$ cat config.mk
export PLATFORM = ihp-sg13g2
export DESIGN_NAME = irq_ctrl
export DESIGN_NICKNAME = d
export VERILOG_FILES = /design/src/rtl/irq_pkg.sv /design/src/rtl/irq_edge_sync.sv /design/src/rtl/irq_ctrl.sv
export SDC_FILE = /design/constraint.sdc
export NUM_CORES = 1
export LEC_CHECK = 0
export ABC_AREA = 1
export BUFFER_PORTS_ARGS = -buffer_cell sg13g2_buf_4
export CORE_ASPECT_RATIO = 0.75
export CORE_UTILIZATION = 29
export DETAILED_ROUTE_END_ITERATION = 12
export PLACE_DENSITY_LB_ADDON = 0.12
export SYNTH_ARGS = -nofsm -noshare
export SYNTH_HDL_FRONTEND = slang
export SYNTH_HIERARCHICAL = 1
export SYNTH_SLANG_ARGS = --single-unit
$ cat constraint.sdc
create_clock -name clk -period 1.24 [get_ports clk]
set_clock_uncertainty 0.15 [all_clocks]
set_input_delay 0.062 -clock clk [delete_from_list [all_inputs] [get_ports clk]]
set_output_delay 0.062 -clock clk [all_outputs]
set_load 0.01 [all_outputs]
$ cat src/rtl/irq_pkg.sv
// irq_pkg: shared constants and types for the interrupt controller.
//   NSRC       - default number of interrupt sources (bit 0 = highest priority)
//   ID_W       - width of a source index
//   VEC_BASE   - handler address of source 0
//   VEC_STRIDE - address step between consecutive sources' handlers
//   irq_state_e - request FSM states (IDLE, REQ)
package irq_pkg;

   localparam int unsigned NSRC       = 3;
   localparam int unsigned ID_W       = $clog2(NSRC);
   localparam logic [31:0] VEC_BASE   = 32'h0000_3000;
   localparam logic [31:0] VEC_STRIDE = 32'h0000_0100;

   typedef enum logic {
      IDLE = 1'b0,
      REQ  = 1'b1
   } irq_state_e;

endpackage

$ cat src/rtl/irq_edge_sync.sv
// irq_edge_sync: brings one asynchronous request line into the clk domain
// and flags its rising edges.
//   clk  - system clock
//   rst  - synchronous active-high reset; clears every flop, so an edge
//          still travelling through the synchroniser is dropped
//   raw  - asynchronous request level
//   rise - one-cycle pulse for each 0->1 transition of the synchronised level
module irq_edge_sync (
   input  logic clk,
   input  logic rst,
   input  logic raw,
   output logic rise
);

   logic s1;
   logic s2;
   logic h;

   always_ff @(posedge clk) begin
      if (rst) begin
         s1 <= 1'b0;
         s2 <= 1'b0;
         h  <= 1'b0;
      end else begin
         s1 <= raw;
         s2 <= s1;
         h  <= s2;
      end
   end

   // A level held high produces a single pulse: h catches up one cycle later.
   assign rise = s2 & ~h;

endmodule

$ cat src/rtl/irq_ctrl.sv
// irq_ctrl: fixed-priority, nesting interrupt controller.
//   clk        - system clock
//   rst        - synchronous active-high reset
//   irq_raw    - asynchronous raw request levels, one per source
//   int_en     - global interrupt enable from the CPU
//   ack        - CPU takes the presented request (only honoured while int_req=1)
//   eret       - one-cycle pulse on return from the current handler
//   int_req    - registered request to the CPU
//   int_id     - index of the presented source
//   int_vec    - handler address of the presented source
//   pending    - latched requests not yet acknowledged
//   in_service - acknowledged sources not yet returned from
module irq_ctrl #(
   parameter int unsigned NSRC       = irq_pkg::NSRC,
   parameter logic [31:0] VEC_BASE   = irq_pkg::VEC_BASE,
   parameter logic [31:0] VEC_STRIDE = irq_pkg::VEC_STRIDE
) (
   input  logic                    clk,
   input  logic                    rst,
   input  logic [NSRC-1:0]         irq_raw,
   input  logic                    int_en,
   input  logic                    ack,
   input  logic                    eret,
   output logic                    int_req,
   output logic [$clog2(NSRC)-1:0] int_id,
   output logic [31:0]             int_vec,
   output logic [NSRC-1:0]         pending,
   output logic [NSRC-1:0]         in_service
);

   import irq_pkg::*;

   localparam int unsigned SEL_W = $clog2(NSRC);

   // Pending sources whose priority beats every in-service source.
   function automatic logic [NSRC-1:0] eligible_mask(input logic [NSRC-1:0] pend,
                                                     input logic [NSRC-1:0] isv);
      logic [NSRC-1:0] m;
      logic            blocked;
      m       = '0;
      blocked = 1'b0;
      for (int unsigned i = 0; i < NSRC; i++) begin
         if (isv[i]) blocked = 1'b1;
         if (!blocked) m[i] = pend[i];
      end
      return m;
   endfunction

   // Index of the highest-priority (lowest-numbered) set bit.
   function automatic logic [SEL_W-1:0] first_idx(input logic [NSRC-1:0] v);
      logic [SEL_W-1:0] idx;
      logic             found;
      idx   = '0;
      found = 1'b0;
      for (int unsigned i = 0; i < NSRC; i++) begin
         if (v[i] && !found) begin
            idx   = SEL_W'(i);
            found = 1'b1;
         end
      end
      return idx;
   endfunction

   // Highest-priority set bit isolated as a one-hot mask (zero if v is zero).
   function automatic logic [NSRC-1:0] first_onehot(input logic [NSRC-1:0] v);
      return v & (~v + NSRC'(1));
   endfunction

   irq_state_e       state;
   irq_state_e       state_nxt;
   logic [SEL_W-1:0] id_nxt;
   logic [31:0]      vec_nxt;
   logic [NSRC-1:0]  pend_nxt;
   logic [NSRC-1:0]  isv_nxt;
   logic [NSRC-1:0]  rise;
   logic [NSRC-1:0]  elig;
   logic [NSRC-1:0]  id_onehot;
   logic             take;

   for (genvar g = 0; g < NSRC; g++) begin : g_src
      irq_edge_sync u_sync (
         .clk  (clk),
         .rst  (rst),
         .raw  (irq_raw[g]),
         .rise (rise[g])
      );
   end

   assign int_req   = (state == REQ);
   assign elig      = eligible_mask(pending, in_service);
   assign id_onehot = NSRC'(1) << int_id;
   // ack outside a presented request is meaningless and ignored.
   assign take      = ack && (state == REQ);

   always_comb begin
      state_nxt = state;
      id_nxt    = int_id;
      vec_nxt   = int_vec;

      // eret retires the innermost handler before ack adds the new one,
      // so a same-cycle ack/eret swaps service levels cleanly.
      isv_nxt = in_service & ~first_onehot(in_service);
      if (!eret) isv_nxt = in_service;
      if (take)  isv_nxt = isv_nxt | id_onehot;

      // A new edge on the acknowledged source survives the ack clear.
      pend_nxt = pending;
      if (take) pend_nxt = pend_nxt & ~id_onehot;
      pend_nxt = pend_nxt | rise;

      unique case (state)
         IDLE: begin
            if (int_en && (elig != '0)) begin
               state_nxt = REQ;
               id_nxt    = first_idx(elig);
            end
         end
         REQ: begin
            if (take || !int_en || (elig == '0)) begin
               state_nxt = IDLE;
            end else begin
               id_nxt = first_idx(elig);
            end
         end
         default: state_nxt = IDLE;
      endcase

      if (id_nxt != int_id || state_nxt == REQ) begin
         vec_nxt = VEC_BASE + 32'(id_nxt) * VEC_STRIDE;
      end
   end

   always_ff @(posedge clk) begin
      if (rst) begin
         state      <= IDLE;
         int_id     <= '0;
         int_vec    <= '0;
         pending    <= '0;
         in_service <= '0;
      end else begin
         state      <= state_nxt;
         int_id     <= id_nxt;
         int_vec    <= vec_nxt;
         pending    <= pend_nxt;
         in_service <= isv_nxt;
      end
   end

endmodule

Word-level counts from Yosys, hierarchy flattened

Cells that the tools add are included.
Widths: inputs -> output; s select.

Bits of input ports: 8
Output and inout port bits: 41
Word-level logic and storage cells: 79
Register bits after elaboration: 50

Reductions and logical operators: 16
Multiplexer cells: 30
Bitwise operators: 15
Add/sub/neg operators: 2
Equal/unequal tests: 1
Shifts and indexed selects: 1

Operator list:

| operator               | number |
|---|---|
| $mux 1                 | 21 |
| $add 14x10->15 const A | 1 |
| $and 3x3->3            | 3 |
| $mux 3                 | 3 |
| $not 3->3              | 3 |
| $mux 2                 | 4 |
| $logic_and 1x1->1      | 6 |
| $or 3x3->3             | 2 |
| $logic_not 1->1        | 5 |
| $not 1->1              | 4 |
| $pmux 2 s2             | 1 |
| $add 3x1->3 const B    | 1 |
| $and 1x1->1            | 3 |
| $logic_not 3->1        | 1 |
| $logic_or 1x1->1       | 3 |
| $reduce_bool 3->1      | 1 |
| $shl 1x2->3 const A    | 1 |
| $ne 2x2->1             | 1 |
| $pmux 1 s2             | 1 |

Logic depth before layout (Yosys ltp)

Depth in word-level cells: 20
Mapped depth: 7

By module

The synthesis kept the hierarchy.

Modules (own cells, without submodules):

| module        | sequential area each (µm²) | area each (µm²) | cells an instance | instances |
|---|---|---|---|---|
| irq_ctrl      | 587.9                      | 1,202.9         | 89                | 1 |
| irq_edge_sync | 147.0                      | 223.2           | 11                | 3 |

Worst setup path before layout

Ideal clock, no wire load.

Path kind: register -> register
Start point: register in_service[0]
End point: register int_id[0]
Path buffers: 0
Path slack: 0.392 ns
Cell stages (with the launch flop): 7
Arrival: 0.571 ns
Setup time: 0.126 ns
Path through: dfrbpq_1 -> inv_1 -> nand2_1 -> nand3_1 -> nand2_2 -> nand2_1 -> a21oi_1

Word-level cells in the longest chain between the ends: 15
Elaborated cells on any way between the ends: 36
Those cells by class: mux: 24; reduce/logical: 12

Ends and longest elaborated chain:

| element                   | line                             | text |
|---|---|---|
| start: declaration        | irq_ctrl.sv:28                   | `output logic [NSRC-1:0] in_service` |
| start signal: assignment  | irq_ctrl.sv:145                  | `in_service <= isv_nxt;` |
| $mux 1 *                  | irq_ctrl.sv:43                   | `if (isv[i]) blocked = 1'b1;` |
| $mux 1                    | irq_ctrl.sv:44                   | `if (!blocked) m[i] = pend[i];` |
| $mux 1                    | irq_ctrl.sv:56                   | `if (v[i] && !found) begin` |
| $mux 1 (on tied branches) | irq_ctrl.sv:119, irq_ctrl.sv:113 |  |
| $mux 1                    | irq_ctrl.sv:111                  | `unique case (state)` |
| $logic_not 1->1           | irq_ctrl.sv:56                   |  |
| $logic_and 1x1->1         | irq_ctrl.sv:56                   |  |
| $mux 1                    | irq_ctrl.sv:56                   |  |
| $mux 1 (on tied branches) | irq_ctrl.sv:119, irq_ctrl.sv:113 |  |
| $mux 1                    | irq_ctrl.sv:111                  |  |
| $logic_not 1->1           | irq_ctrl.sv:56                   |  |
| $logic_and 1x1->1         | irq_ctrl.sv:56                   |  |
| $mux 2                    | irq_ctrl.sv:56                   |  |
| $mux 2 (on tied branches) | irq_ctrl.sv:119, irq_ctrl.sv:113 |  |
| $pmux 2 s2 *              | irq_ctrl.sv:111                  |  |
| end signal: assignment    | irq_ctrl.sv:142                  | `int_id <= id_nxt;` |
| end: declaration          | irq_ctrl.sv:25                   | `output logic [$clog2(NSRC)-1:0] int_id,` |

Every way passes the cells marked *; elsewhere a longest branch is shown, timed or not. The select of a mux whose other input is x is not followed.
A chain may end at the register's enable or synchronous reset.

Worst setup path after layout

Start point: register in_service[0]
End point: register int_vec[9]

Word-level cells in the longest chain between the ends: 17
Elaborated cells on any way between the ends: 42
Those cells by class: add/sub: 1; eq/ne: 1; mux: 27; reduce/logical: 13

Ends and longest elaborated chain:

| element                                                         | line            | text |
|---|---|---|
| $mux 1 *                                                        | irq_ctrl.sv:43  |  |
| parallel branches: the longest is 16 deep, another holds $mux 2 | n/a             |  |
| end signal: assignment                                          | irq_ctrl.sv:143 | `int_vec <= vec_nxt;` |
| end: declaration                                                | irq_ctrl.sv:26  | `output logic [31:0] int_vec,` |

Mark *: on every way between the ends. The select of a mux whose other input is x is not followed.

==> impl_metrics.tcl <==
set metrics [dict create \
    clock_path_buffers 2 \
    antenna_found_initial 0 \
    cts_resized 0 \
    cts_buffers 5 \
    row_count 18 \
    drtAntennaViolNets 0 \
    vdd_drop_max_v 0.004897 \
    grt_pass1_vias 739 \
    die_area_um2 13370 \
    rsz0062_at_grt "no" \
    status "finished, final reports clean" \
    final_hold_viol_count 0 \
    fin_hold_ws_ns 0.007606 \
    maxSlewViolCount 0 \
    clk_latency_ns 0.19 \
    crit_fanout 6 \
    crit_buf_inv 1 \
    hold_path_class "input pin to flip-flop" \
    cts_tree "done" \
    tns_ns 0 \
    clkTransAtPathRegs_ns 0.05 \
    setup_viol 0 \
    worstMarginPinSlew_ns 0.1925 \
    coreArea_um2 6271 \
    drcViolationCount 0 \
    critPathLaunchType "flip-flop" \
    finalNetCount 178 \
    cp-end-kind "flip-flop" \
    ys_types 18 \
    cp_slowest_cell "dfrbpq_1" \
    pin_count 49 \
    drtPass1Iterations 2 \
    clock.fmax_ghz 1.092 \
    yosysWarningCount 6 \
    syn-instance-count 122 \
    drt_iter0_drc 36 \
    yosysMostFrequentCell "buf_1" \
    finalCriticalPeriod_ns 0.9158 \
    hpwl_mm 2.621 \
    reg2reg_from "in_service[0]" \
    grt_max_degree 9 \
    crit_family "simple AND/OR/NAND/NOR gates" \
    period_share_pct 73.85 \
    gp_congestion 0.4599 \
    diodes 0 \
    grt_pass1_wl_mm 4.917 \
    arrival_ns 0.83 \
    ys.flop_type "dfrbpq_1" \
    ys_top_cells_by_count "30 x buf_1, 21 x dfrbpq_1, 14 x nor2_2" \
    synthTopCellsByArea "dfrbpq_1 55%, buf_1 12%, nor2_2 8.1%" \
    hp-start "ack" \
    die_x_um 127.8 \
    critical_path.max_stage_delay_ns 0.22 \
    die_h_um 104.6 \
    vias 648 \
    path_common_cell "nand2_1" \
    drive_above_1_share_pct 32.16 \
    wirelength_mm 3.184 \
    grtUsageTotal_pct 3.588 \
    synthToLayoutAreaGrowth_pct 30.81 \
    crit_start "in_service[0]" \
    critPathKind "flip-flop to flip-flop" \
    postCtsSetupBuffers 0 \
    drv_fanout 0 \
    io_buffers 20 \
    avgSynthCellArea_um2 15.35 \
    ys_ff_latch 21 \
    crit_chain "inv_1 > nand2_1 > nand3_1 > nand2_2 > nand2_1 > a21oi_1" \
    max-slew-margin-rel_pct 92.32 \
    cts_sinks 21 \
    synth_top_area_cell "dfrbpq_1" \
    netlist.area_leader.share_pct 54.94 \
    power_density_nw_per_um2 564.2 \
    routedWlPerCell_um 18.62 \
    drv_cap 0 \
    netlist_area_um2 1872 \
    ctsHtreeMaxLevel 2 \
    grt_remaining_overflow 0 \
    crit_required_ns 1.15 \
    start_util_pct 29.86 \
    routed_via_density 3.789 \
    cts_root_buf "buf_4" \
    ys_seq_area_share_pct 54.94 \
    tap_cells 0 \
    p_leak_nw 249.6 \
]
tightest hold or removal path, stage by stage:
cell,delay [ns]
buf_4,0.06
nand2_2,0.03
inv_2,0.04
nand3_1,0.06
a21oi_1,0.06
cell type report:
cell class / instances / area [um^2]
multi-input combinational: 49 / 466.3
timing repair buffer: 27 / 386.5
clock inverter: 3 / 16.33
tie: 49 / 355.6
sequential: 21 / 1029
clock buffer: 5 / 72.58
inverter: 17 / 123.4
fill: 405 / 3821
worst paths after layout:
kind                   endpoint  slack (ns)  depth (start not counted)
max                  int_vec[9]        0.32                          6
min               in_service[0]       0.008                          5
max reg2reg          int_vec[9]        0.32                          6
min reg2reg  g_src[2].u_sync/s2        0.10                          2
sequential cells by signal, indices dropped and copies added (netlist names):
signal           cells
g_src.u_sync/s1      3
pending              3
int_req              1
int_vec              3
in_service           3
g_src.u_sync/s2      3
int_id               2
g_src.u_sync/h       3
cells by family after synthesis:
kind of cell / synth area share (%)
DFF: 54.94
other: 1.938
AOI/OAI and AO/OA: 5.814
and+or+nand+nor: 19.09
buffers and inverters: 18.22
layer usage:
metal	GRT usage, %	vias up	wire [um]
Metal1	-	404	-
Metal2	9.643	244	1945
Metal4	0	0	0
Metal3	5.232	0	1238
Metal5	0	-	0
placed cells by master, fill, tap and decap left out, drive strengths merged:
| master | count |
|---|---|
| tielo | 28 |
| buf | 27 |
| dfrbpq | 21 |
| tiehi | 21 |
| inv | 20 |
| nor2 | 18 |
| a21oi | 11 |
| nand2 | 11 |
| dlygate4sd3 | 5 |
| nand3 | 4 |
| nor2b | 1 |
| nand4 | 1 |
| o21ai | 1 |
| nand3b | 1 |
| nand2b | 1 |
per-stage QoR:
| step | area (um^2) | cells | power, mW | worst slack, ns | util (%) |
|---|---|---|---|---|---|
| 2_1_floorplan | 2192 | 166 | 1.040 | 0.3922 | - |
| 3_3_place_gp | 2279 | 158 | 1.068 | 0.3339 | 36.34 |
| 3_5_place_dp | 2279 | 158 | 1.069 | 0.3271 | 36.34 |
| 4_1_cts | 2449 | 171 | 1.395 | 0.3081 | 39.06 |
| 5_1_grt | 2449 | 171 | 1.443 | 0.2207 | 39.06 |
| 6_report | 2449 | 171 | 1.382 | 0.3242 | 39.06 |
where the power goes:
| group | switching [mW] | total, mW | internal (mW) |
|---|---|---|---|
| clock | 0.156 | 0.312 | 0.156 |
| sequential | 0.0108 | 0.954 | 0.943 |
| combinational | 0.0661 | 0.116 | 0.0500 |
| total | 0.233 | 1.38 | 1.15 |
repair_timing:
action,CTS,global route
endpoints found under the hold margin,9,0
hold buffers,5,0
setup endpoints to repair,0,0
(Power assumes the default switching activity.)
